## src/rtl/pipeline_pkg.sv

```systemverilog
// ============================================================================
// Module  : pipeline_pkg
// Brief   : Shared types and defaults for the MIPS IF stage (fetch state,
//           IF/ID bundle, reset/bubble constants, saturating increment).
// Rev     : 1.0  initial release
// ============================================================================
`default_nettype none

package pipeline_pkg;

    localparam int          c_AW        = 32;
    localparam logic [31:0] c_RESET_PC  = 32'h0000_0000;
    localparam logic [31:0] c_NOP_INSTR = 32'h0000_0000;

    typedef enum logic [0:0] {
        REQ = 1'b0,
        BUF = 1'b1
    } fetch_state_t;

    typedef struct packed {
        logic [c_AW-1:0] instr;
        logic [c_AW-1:0] pc4;
        logic            valid;
    } if_id_t;

    function automatic logic [31:0] sat_inc(input logic [31:0] value, input logic en);
        return (en && (value != 32'hFFFF_FFFF)) ? value + 32'd1 : value;
    endfunction

endpackage

`default_nettype wire

```

## src/rtl/fetch_skid_buf.sv

```systemverilog
// ============================================================================
// Module  : fetch_skid_buf
// Brief   : One-entry {instr, pc4} holding register used while IF/ID stalls.
// Rev     : 1.0  initial release
// ============================================================================
`default_nettype none

module fetch_skid_buf #(
    parameter int W = 32
) (
    input  logic         clk,
    input  logic         rst,
    input  logic         i_load,
    input  logic         i_clear,
    input  logic [W-1:0] i_instr,
    input  logic [W-1:0] i_pc4,
    output logic [W-1:0] o_instr,
    output logic [W-1:0] o_pc4,
    output logic         o_valid
);

    logic [W-1:0] r_instr;
    logic [W-1:0] r_pc4;
    logic         r_valid;

    // Clear wins over load so a flush in the capture cycle leaves it empty.
    always_ff @(posedge clk) begin
        if (rst || i_clear) begin
            r_instr <= '0;
            r_pc4   <= '0;
            r_valid <= 1'b0;
        end else if (i_load) begin
            r_instr <= i_instr;
            r_pc4   <= i_pc4;
            r_valid <= 1'b1;
        end
    end

    assign o_instr = r_instr;
    assign o_pc4   = r_pc4;
    assign o_valid = r_valid;

endmodule

`default_nettype wire

```

## src/rtl/fetch_stage_ctrl.sv

```systemverilog
// ============================================================================
// Module  : fetch_stage_ctrl
// Brief   : IF-stage controller: PC, imem req/ready handshake, skid buffer and
//           IF/ID register. Optional counters under FETCH_PERF_CNT_EN.
// Rev     : 1.0  initial release
// ============================================================================
`default_nettype none

module fetch_stage_ctrl
    import pipeline_pkg::*;
#(
    parameter int            AW        = c_AW,
    parameter logic [AW-1:0] RESET_PC  = c_RESET_PC,
    parameter logic [AW-1:0] NOP_INSTR = c_NOP_INSTR
) (
    input  logic          clk,
    input  logic          rst,
    input  logic          PCWrite,
    input  logic          IF_ID_Write,
    input  logic          flush,
    input  logic [AW-1:0] branch_target,
    output logic          imem_req,
    output logic [AW-1:0] imem_addr,
    input  logic          imem_ready,
    input  logic [AW-1:0] imem_rdata,
    output logic [AW-1:0] instr_IF_ID,
    output logic [AW-1:0] pc4_IF_ID,
    output logic          valid_IF_ID,
    output logic          fetch_busy
`ifdef FETCH_PERF_CNT_EN
    ,
    output logic [31:0]   stall_cnt,
    output logic [31:0]   bubble_cnt,
    output logic [31:0]   flush_cnt
`endif
);

    localparam logic [AW-1:0] c_PC_STEP = AW'(4);

    fetch_state_t  r_state, w_state_nxt;
    logic [AW-1:0] r_pc, w_pc_nxt, w_pc4;
    logic          r_drop, w_drop_nxt;
    if_id_t        r_if_id, w_if_id_nxt;

    logic          w_flush_ok;
    logic          w_deliver;
    logic          w_bubble;
    logic          w_buf_load;
    logic          w_buf_clear;
    logic          w_buf_valid;
    logic [AW-1:0] w_buf_instr;
    logic [AW-1:0] w_buf_pc4;

    assign w_pc4      = r_pc + c_PC_STEP;
    assign w_flush_ok = flush && IF_ID_Write;

    always_comb begin
        w_state_nxt = r_state;
        w_pc_nxt    = r_pc;
        w_drop_nxt  = r_drop;
        w_if_id_nxt = r_if_id;
        w_deliver   = 1'b0;
        w_bubble    = 1'b0;
        w_buf_load  = 1'b0;
        w_buf_clear = 1'b0;

        if (w_flush_ok) begin
            w_pc_nxt    = branch_target;
            w_bubble    = 1'b1;
            w_buf_clear = 1'b1;
            w_state_nxt = REQ;
            // The request stays in flight at memory; its late word must be dropped.
            w_drop_nxt  = (r_state == REQ) && !imem_ready;
        end else begin
            unique case (r_state)
                REQ: begin
                    if (imem_ready && r_drop) begin
                        w_drop_nxt = 1'b0;
                        w_bubble   = IF_ID_Write;
                    end else if (imem_ready) begin
                        if (IF_ID_Write) begin
                            w_if_id_nxt = '{instr: imem_rdata, pc4: w_pc4, valid: 1'b1};
                            w_deliver   = 1'b1;
                            if (PCWrite) w_pc_nxt = w_pc4;
                        end else begin
                            w_buf_load  = 1'b1;
                            w_state_nxt = BUF;
                        end
                    end else begin
                        w_bubble = IF_ID_Write;
                    end
                end
                BUF: begin
                    if (IF_ID_Write) begin
                        w_if_id_nxt = '{instr: w_buf_instr, pc4: w_buf_pc4, valid: w_buf_valid};
                        w_deliver   = 1'b1;
                        w_buf_clear = 1'b1;
                        w_state_nxt = REQ;
                        if (PCWrite) w_pc_nxt = w_pc4;
                    end
                end
                default: w_state_nxt = REQ;
            endcase
        end

        if (w_bubble) begin
            w_if_id_nxt = '{instr: NOP_INSTR, pc4: '0, valid: 1'b0};
        end
    end

    always_ff @(posedge clk) begin
        if (rst) begin
            r_state <= REQ;
            r_pc    <= RESET_PC;
            r_drop  <= 1'b0;
            r_if_id <= '{instr: NOP_INSTR, pc4: '0, valid: 1'b0};
        end else begin
            r_state <= w_state_nxt;
            r_pc    <= w_pc_nxt;
            r_drop  <= w_drop_nxt;
            r_if_id <= w_if_id_nxt;
        end
    end

    fetch_skid_buf #(
        .W (AW)
    ) u_skid_buf (
        .clk     (clk),
        .rst     (rst),
        .i_load  (w_buf_load),
        .i_clear (w_buf_clear),
        .i_instr (imem_rdata),
        .i_pc4   (w_pc4),
        .o_instr (w_buf_instr),
        .o_pc4   (w_buf_pc4),
        .o_valid (w_buf_valid)
    );

    assign imem_req    = (r_state == REQ) && !rst;
    assign imem_addr   = r_pc;
    assign instr_IF_ID = r_if_id.instr;
    assign pc4_IF_ID   = r_if_id.pc4;
    assign valid_IF_ID = r_if_id.valid;
    assign fetch_busy  = (r_state != BUF) && !w_deliver;

`ifdef FETCH_PERF_CNT_EN
    logic [31:0] r_stall_cnt, r_bubble_cnt, r_flush_cnt;

    always_ff @(posedge clk) begin
        if (rst) begin
            r_stall_cnt  <= '0;
            r_bubble_cnt <= '0;
            r_flush_cnt  <= '0;
        end else begin
            r_stall_cnt  <= sat_inc(r_stall_cnt, !IF_ID_Write);
            r_bubble_cnt <= sat_inc(r_bubble_cnt, w_bubble);
            r_flush_cnt  <= sat_inc(r_flush_cnt, w_flush_ok);
        end
    end

    assign stall_cnt  = r_stall_cnt;
    assign bubble_cnt = r_bubble_cnt;
    assign flush_cnt  = r_flush_cnt;
`endif

endmodule

`default_nettype wire

```

## config.mk

```make
export PLATFORM = asap7
export DESIGN_NAME = fetch_stage_ctrl
export DESIGN_NICKNAME = d
export VERILOG_FILES = /design/src/rtl/pipeline_pkg.sv /design/src/rtl/fetch_skid_buf.sv /design/src/rtl/fetch_stage_ctrl.sv
export SDC_FILE = /design/constraint.sdc
export NUM_CORES = 1
export LEC_CHECK = 0
export BUFFER_PORTS_ARGS = -buffer_cell BUFx2_ASAP7_75t_R
export CAP_MARGIN = 25
export CORE_AREA = 1 1 15.6 18.7
export CORNER = TC
export DETAILED_ROUTE_END_ITERATION = 8
export DIE_AREA = 0 0 16.6 19.7
export PLACE_DENSITY = 0.71
export SLEW_MARGIN = 25
export SYNTH_ARGS = -nofsm -noshare
export SYNTH_HDL_FRONTEND = slang
export SYNTH_SLANG_ARGS = --single-unit
```

## constraint.sdc

```tcl
# times in ps, capacitances in fF
create_clock -name clk -period 482 [get_ports clk]
set_clock_uncertainty 10 [all_clocks]
set_input_delay 72.3 -clock clk [delete_from_list [all_inputs] [get_ports clk]]
set_output_delay 72.3 -clock clk [all_outputs]
set_load 0.5 [all_outputs]
```

======== Word-level counts from Yosys, hierarchy flattened ========
Cells that the tools add are included.
word-level totals
  flip-flop bits (word level) ............. 164
  bits of input ports ..................... 70
  output and inout port bits .............. 99
  word-level logic and storage cells ...... 65
cells by class
  add/sub/neg operators ................... 1
  equal/unequal tests ..................... 7
  mux-type cells .......................... 31
  bitwise logic cells ..................... 2
  reduce and logical (&&, ||, !) cells .... 15
operators by type and width
  operator               number
  $mux 65                4
  $mux 32                5
  $pmux 65 s2            1
  $pmux 32 s2            1
  $add 32x3->32 const B  1
  $mux 1                 18
  $ne 2x2->1 const B     4
  $ne 3x3->1 const B     2
  $logic_and 1x1->1      5
  $reduce_and 5->1       1
  $pmux 1 s2             2
  $reduce_and 2->1       2
  $reduce_or 2->1        2
  $logic_not 1->1        3
  $ne 2x1->1 const B     1
  $not 1->1              2
  $reduce_bool 2->1      1
  $logic_or 1x1->1       1

======== Depth between registers and ports, before layout ========
Gate-level depths: netlist (run 1).
  word-level depth ........................ 7
  mapped depth ............................ 8
  depth with buffers taken out ............ 5

======== Modules after synthesis ========
From an unflattened synthesis (run 1), not the netlist that was laid out.
second synthesis, totals
  cell total of the unflattened synthesis .. 1063
  area total of the unflattened synthesis .. 127.837 sq um
modules (own cells, without submodules)
  module            times used  cells each  area each (sq um)  seq. area each (sq um)
  fetch_stage_ctrl  1           718         85.453             28.868
  fetch_skid_buf    1           345         42.384             18.954

======== Worst setup path before layout (run 1) ========
No wires, ideal clock.
  path kind ............................... input to output
  from .................................... input IF_ID_Write
  to ...................................... output fetch_busy
  arrival ................................. 247.7 ps
  data required time ...................... 399.7 ps
  slack ................................... 152.0 ps
  cell stages on the path ................. 6
  cell sequence ........................... BUFx2 > INVx1 > AO211x2 > BUFx2 > BUFx2 > AND2x2
on the way
  cells in the longest elaborated chain, start to end .. 7
  elaborated cells between the ends (all ways) .. 8
RTL lines
  element                line                                            RTL
  start, declared        fetch_stage_ctrl.sv:19                          input logic IF_ID_Write,
  $mux 1                 fetch_stage_ctrl.sv:81, fetch_stage_ctrl.sv:94
  $mux 1                 fetch_stage_ctrl.sv:80                          end else if (imem_ready) begin
  $mux 1                 fetch_stage_ctrl.sv:77                          if (imem_ready && r_drop) begin
  $pmux 1 s2             fetch_stage_ctrl.sv:75                          unique case (r_state)
  $mux 1 (*)             fetch_stage_ctrl.sv:67                          if (w_flush_ok) begin
  $logic_not 1->1 (*)    fetch_stage_ctrl.sv:144                         assign fetch_busy = (r_state != BUF) && !w_deliver;
  $logic_and 1x1->1 (*)  fetch_stage_ctrl.sv:144
  end, declared          fetch_stage_ctrl.sv:29                          output logic fetch_busy
Every way passes the cells marked *; elsewhere a longest branch is shown, timed or not.

======== Worst setup path after layout (run 1) ========
  from .................................... register r_state
  to ...................................... output fetch_busy
on the way
  cells in the longest elaborated chain, start to end .. 5
RTL lines
  element                 line                     RTL
  start, declared         fetch_stage_ctrl.sv:40   fetch_state_t r_state, w_state_nxt;
  start signal, assigned  fetch_stage_ctrl.sv:118  r_state <= w_state_nxt;
  $not 1->1               -
  $pmux 1 s2              fetch_stage_ctrl.sv:75
  $mux 1                  fetch_stage_ctrl.sv:67
  $logic_not 1->1         fetch_stage_ctrl.sv:144
  $logic_and 1x1->1 (*)   fetch_stage_ctrl.sv:144
Marks and branches as above.

==> metrics.txt, run 1 <==
status=complete, no violations; Net Sw Frac=0.260; Ys Warns=1; Fillers=1370; Via density=approximately 7.6; Seq/Total Area, Yosys=0.395; placer congestion estimate=0.548; Max Cap Violations=0; Final Cell Area=about 140 um2; Final #Nets=~1100; RR Endpoint=u_skid_buf.o_pc4[18]; r2r setup slk=roughly 110 ps; Final period util=0.868; Place WS=111 ps; die height=about 20 um; Post-Place Cells=~1200; worst path arrival time=around 340 ps; Min-Delay Path Class=primary input to flop; WP data required=~400 ps; area grow syn2layout=14.7%; Worst path slowest cell=DFFHQNx3; vias in the first global route=8174; gr ovfl total=0; Setup TNS=0 ps; leading area contributor after synthesis=DFFHQNx1; cells along the critical path=BUFx6f, AND2x2, BUFx2; pin count of the biggest net entering global routing=115; Worst Hold Path Cells=2; total power=0.955 mW; clock sink total=164; H-tree depth=4; Clk Latency, worst-skew pair=between 80 and 90 ps; max incr delay on CP=94 ps; Hold Vio Cnt, Final=0; pin slew with the least headroom to its limit=227 ps; unrepaired setup endpoints after global routing=no; Ports=between 150 and 200; CP Max Fanout=around 110; logic gate share of total power=0.130; Initial Util=0.475; Mapped Area=between 100 and 150 um2; sequential fraction of design power=0.463; Int Pwr=between 0.7 and 0.8 mW; syn_nets=between 1000 and 1500; Final WS setup=roughly 64 ps; Slew headroom=0.290; drt drc=0; Mean Syn Cell Area=~0.13 um2; Post-Place Cell Area=~130 um2; vias=9030; TritonCTS clock tree=built; worst hold path startpoint=rst; Max Slew Vio Count=0; share of the synthesized area in the top cell type=0.395; fraction of layout cells with a size suffix above 1=0.389; Synth top cells by count=DFFHQNx1 (164), INVx1 (116), OA211x2 (115); first-pass GRT wire length=roughly 4200 um; Worst Hold Endpoint=imem_addr[17]; CTS max path bufs=2; Clock Tree Root=BUFx4; drt total wl=2730 um; DP HPWL=between 1500 and 2000 um; min Tclk post-route=roughly 420 ps; die area=between 300 and 400 um2; Switch Pwr=0.248 mW; DR iter-0 viols=approximately 220; CP Launch Type=flop; Fin Hold WS=about 7.3 ps; Routed Antenna Nets=0; Fmax=~2400 MHz; Core Region=about 250 um2; Worst-path clk slew=19 ps; Ant. Diodes=0; Die Span X=between 15 and 20 um; Unique masters post-synth=37; post-route insts no fill=between 1000 and 1500; clock power share=0.407; most frequent cell after synthesis=DFFHQNx1; Power per Cell Area=between 6000 and 7000 nW/um2; total CTS buffers=17; FF-to-FF Start=r_state; Crit Path Class=flop to output pin; r2r worst-path depth=6; worst setup path start=r_state; Wirelength per Cell=roughly 2.3 um; Util after Layout=0.545; Critical Path Sink Type=output pin; synth top area cells=DFFHQNx1 (39%), OA211x2 (11%), NAND2x1 (7.8%), AOI211x1 (5.6%), BUFx2 (4.5%); Synth Register Bits=between 150 and 200; Worst VDD drop=0.00221 V; ys async rst share=0; I/O Buffers=~170; 1st-pass router iterations=6; commonest register cell after synthesis=DFFHQNx1; GRT Util Overall=0.100; # rows=65; Lkg Pwr=roughly 120 nW; Final setup viols=0; cell count after synthesis=slightly above 900
==> worst max path at each step <==
stage,to,slack (ps),depth (start not counted)
global placement,pc4_IF_ID[30],117,7
CTS,fetch_busy,59,3
global route,fetch_busy,44,3
floorplan,fetch_busy,152,6
detailed placement,pc4_IF_ID[30],111,7
finish,fetch_busy,64,3
==> sequential cells by signal, indices dropped and copies added (netlist names) <==
signal	count
imem_addr	32
instr_IF_ID	32
pc4_IF_ID	32
u_skid_buf.o_instr	32
u_skid_buf.o_pc4	32
r_drop	1
r_state	1
u_skid_buf.o_valid	1
valid_IF_ID	1
==> cells in the final DEF (no fill, tap or decap), drive strengths merged, types with 6 or more instances in the layout <==
cell,count
AND2,21
AND3,46
AO21,53
AO221,6
AO32,14
AOI21,12
AOI211,39
BUF,206
DFFHQN,164
INV,123
NAND2,108
NOR2,16
NOR3,6
OA21,29
OA211,115
OAI21,22
OR2,8
OR3,19
OR4,17
OR5,6
XNOR2,14
==> what timing repair did <==
| item | CTS | global route |
|---|---|---|
| setup buffers | 0 | 0 |
| gates resized for setup | 0 | 0 |
| hold endpoints to repair | 2 | 0 |
| hold buffers | 2 | 0 |
==> routing by layer <==
metal,vias up,wire [um],global-route usage
M1,3498,-,-
M2,4836,1070,0.235
M3,601,1290,0.195
M4,95,296,0.0307
M5,0,82,0.0268
M6,0,0,0
M7,-,0,0
==> power groups by stage <==
stage	clock network [mW]	registers [mW]	logic (mW)
final	0.389	0.442	0.124
after global routing	0.404	0.442	0.130
after CTS	0.392	0.442	0.124
after detailed placement	0	0.456	0.123
after global placement	0	0.456	0.122
after floorplan	0	0.452	0.0956
==> critical path, delay by kind of cell, from the launching register on <==
kind / cells / cell delay (ps)
buffers and inverters: 2 / 87
DFF: 1 / 94
and+or+nand+nor: 1 / 53
==> cell type report <==
class	instances	area, um2	area share
Multi-Input combinational cell	569	62.0	0.447
Sequential cell	164	47.9	0.345
Timing Repair Buffer	183	13.9	0.100
Inverter	116	5.07	0.0365
Clock buffer	23	4.84	0.0349
Tap cell	130	3.79	0.0273
Clock inverter	9	1.36	0.00976
==> logic make-up (layout without fill, tap and decap cells) <==
kind of cell | after synthesis | count (layout) | share of synthesized area
and+or+nand+nor | 251 | 251 | 0.190
xor gates and xnor gates | 15 | 15 | 0.0201
AOI/OAI and AO/OA | 303 | 303 | 0.302
DFF | 164 | 164 | 0.395
buffers and inverters | 198 | 331 | 0.0931
(Power assumes the default switching activity.)
==> run 2: changes to the inputs <==
- CORE_AREA: 1 1 15.6 18.7 -> 1 1 14.1 20.8
- DIE_AREA: 0 0 16.6 19.7 -> 0 0 15.1 21.8
==> metrics.txt, run 2 (synthesis gave the netlist of run 1 again) <==
sequential fraction of design power=0.468 (was 0.463); WP data required=400 ps (about the same); pin count of the biggest net entering global routing=115 (unchanged); # rows=73 (was 65); Net Sw Frac=0.243 (was 0.260); worst setup path start=r_state (unchanged); most frequent cells in the layout=BUFx2 (173), DFFHQNx1 (163), INVx1 (116) (was BUFx2 (171), DFFHQNx1 (163), INVx1 (116)); DP HPWL=1970 um (was 1920 um); worst path arrival time=353 ps (was 336 ps); Final Cell Area=139 um2 (about the same); die height=21.8 um (was 19.7 um); 1st-pass router iterations=4 (was 6); Setup TNS=0 ps (unchanged); Initial Util=0.470 (was 0.475); Worst VDD drop=0.00262 V (was 0.00221 V); area grow syn2layout=14.5% (was 14.7%); Switch Pwr=0.231 mW (was 0.248 mW); max incr delay on CP=93 ps (was 94 ps); die area=329 um2 (was 327 um2); drt total wl=2780 um (was 2730 um); vias=8937 (was 9030); placer congestion estimate=0.540 (was 0.548); first-pass GRT wire length=4290 um (was 4210 um); Core Region=258 um2 (was 255 um2); vias in the first global route=8305 (was 8174); CTS max path bufs=2 (unchanged); Final setup viols=0 (unchanged); Int Pwr=0.716 mW (was 0.706 mW); Fin Hold WS=11.0 ps (was 7.29 ps); fraction of layout cells with a size suffix above 1=0.389 (about the same); RR Endpoint=u_skid_buf.o_instr[26] (was u_skid_buf.o_pc4[18]); Lkg Pwr=124 nW (about the same); Power per Cell Area=6830 nW/um2 (was 6870 nW/um2); Via density=7.39 (was 7.56); Hold Vio Cnt, Final=0 (unchanged); drt drc=0 (unchanged); pin slew with the least headroom to its limit=226 ps (was 227 ps); Min-Delay Path Class=primary input to flop (unchanged); Worst Setup EP=fetch_busy (unchanged); Ports=169 (unchanged); unrepaired setup endpoints after global routing=no (unchanged); Wirelength per Cell=2.30 um (was 2.29 um); total CTS buffers=17 (unchanged); CP Launch Type=flop (unchanged); DR iter-0 viols=176 (was 223); r2r worst-path depth=6 (unchanged); gr ovfl total=0 (unchanged); H-tree depth=4 (unchanged); Max Slew Vio Count=0 (unchanged); clock power share=0.402 (was 0.407); r2r setup slk=110 ps (was 105 ps); Crit Path Class=flop to output pin (unchanged); Die Span X=15.1 um (was 16.6 um); FF-to-FF Start=r_state (unchanged); Clock Tree Root=BUFx4 (unchanged); min Tclk post-route=435 ps (was 418 ps); TritonCTS clock tree=built (unchanged); logic gate share of total power=0.131 (was 0.130); I/O Buffers=168 (unchanged); Worst-path clk slew=17 ps (was 19 ps); Util after Layout=0.539 (was 0.545); GRT Util Overall=0.101 (was 0.100); Final period util=0.903 (was 0.868); Clk Latency, worst-skew pair=85 ps (was 87 ps); Final #Nets=1120 (was 1121); cells along the critical path=BUFx6f, AND2x2, BUFx2 (unchanged); Post-Place Cell Area=133 um2 (was 132 um2); Fmax=2300 MHz (was 2390 MHz); Routed Antenna Nets=0 (unchanged); Slew headroom=0.295 (was 0.290); cts repair resizes=0 (unchanged); Max Cap Violations=0 (unchanged); CP Max Fanout=114 (unchanged); clock sink total=164 (unchanged); Worst path slowest cell=DFFHQNx3 (unchanged); Ant. Diodes=0 (unchanged); most common cell after layout, fill and taps aside=BUFx2 (unchanged); Critical Path Sink Type=output pin (unchanged); status=complete, no violations (unchanged)
## run 2: cell count changes in the layout (fill, tap and decap cells not counted), sizes merged
cell	previous run	this run
CKINVDC	2	0
BUF	206	210
INV	123	120
## run 2: cell type report
cell class	instances	area [um2]
Inverter	116	5.07
Tap cell	146	4.26
Timing Repair Buffer	182	13.9
Multi-Input combinational cell	569	62.0
Sequential cell	164	47.9
Clock buffer	28	5.37
Fill cell	1431	119
Clock inverter	4	0.292
## run 2: what timing repair did
item                                   4_1_cts  5_1_grt
endpoints found under the hold margin        2        0
hold buffers                                 2        0
setup buffers                                0        0
## run 2: how the worst min path moves through the flow
stage / from / to / slack, ps / cells after the start
CTS: branch_target[0] / imem_addr[0] / 7 / 2
global placement: instr_IF_ID[8] / instr_IF_ID[8] / 48 / 1
detailed placement: instr_IF_ID[19] / instr_IF_ID[19] / 48 / 1
global route: branch_target[1] / imem_addr[1] / 4 / 2
floorplan: pc4_IF_ID[5] / pc4_IF_ID[5] / 46 / 1
finish: branch_target[0] / imem_addr[0] / 11 / 2
## run 2: through the flow
step	cells	setup slack (ps)	power (mW)
after floorplan	931	152	0.548
after global placement	1174	103	0.578
after detailed placement	1174	101	0.579
after CTS	1208	61.1	0.951
after global routing	1209	40.5	0.970
final	1209	46.8	0.947
## run 2: power by group through the flow
| stage | logic [mW] | clock network, mW | registers [mW] |
|---|---|---|---|
| 3_5_place_dp | 0.123 | 0 | 0.456 |
| 2_1_floorplan | 0.0956 | 0 | 0.452 |
| 6_report | 0.124 | 0.380 | 0.443 |
| 3_3_place_gp | 0.122 | 0 | 0.456 |
| 5_1_grt | 0.130 | 0.397 | 0.443 |
| 4_1_cts | 0.123 | 0.384 | 0.443 |
## run 2: routing by layer
layer	track usage	vias up	routed length [um]
M7	0	-	0
M6	0	0	0
M4	0.0316	91	255
M3	0.217	502	1420
M1	-	3496	-
M5	0.0266	0	80
M2	0.217	4848	1020
## run 2: worst max-delay path, delay by kind of cell, from the launching register on
kind / cells / cell delay [ps]
AND/OR/NAND/NOR: 1 / 56
buffers and inverters: 2 / 78
flip-flops: 1 / 93
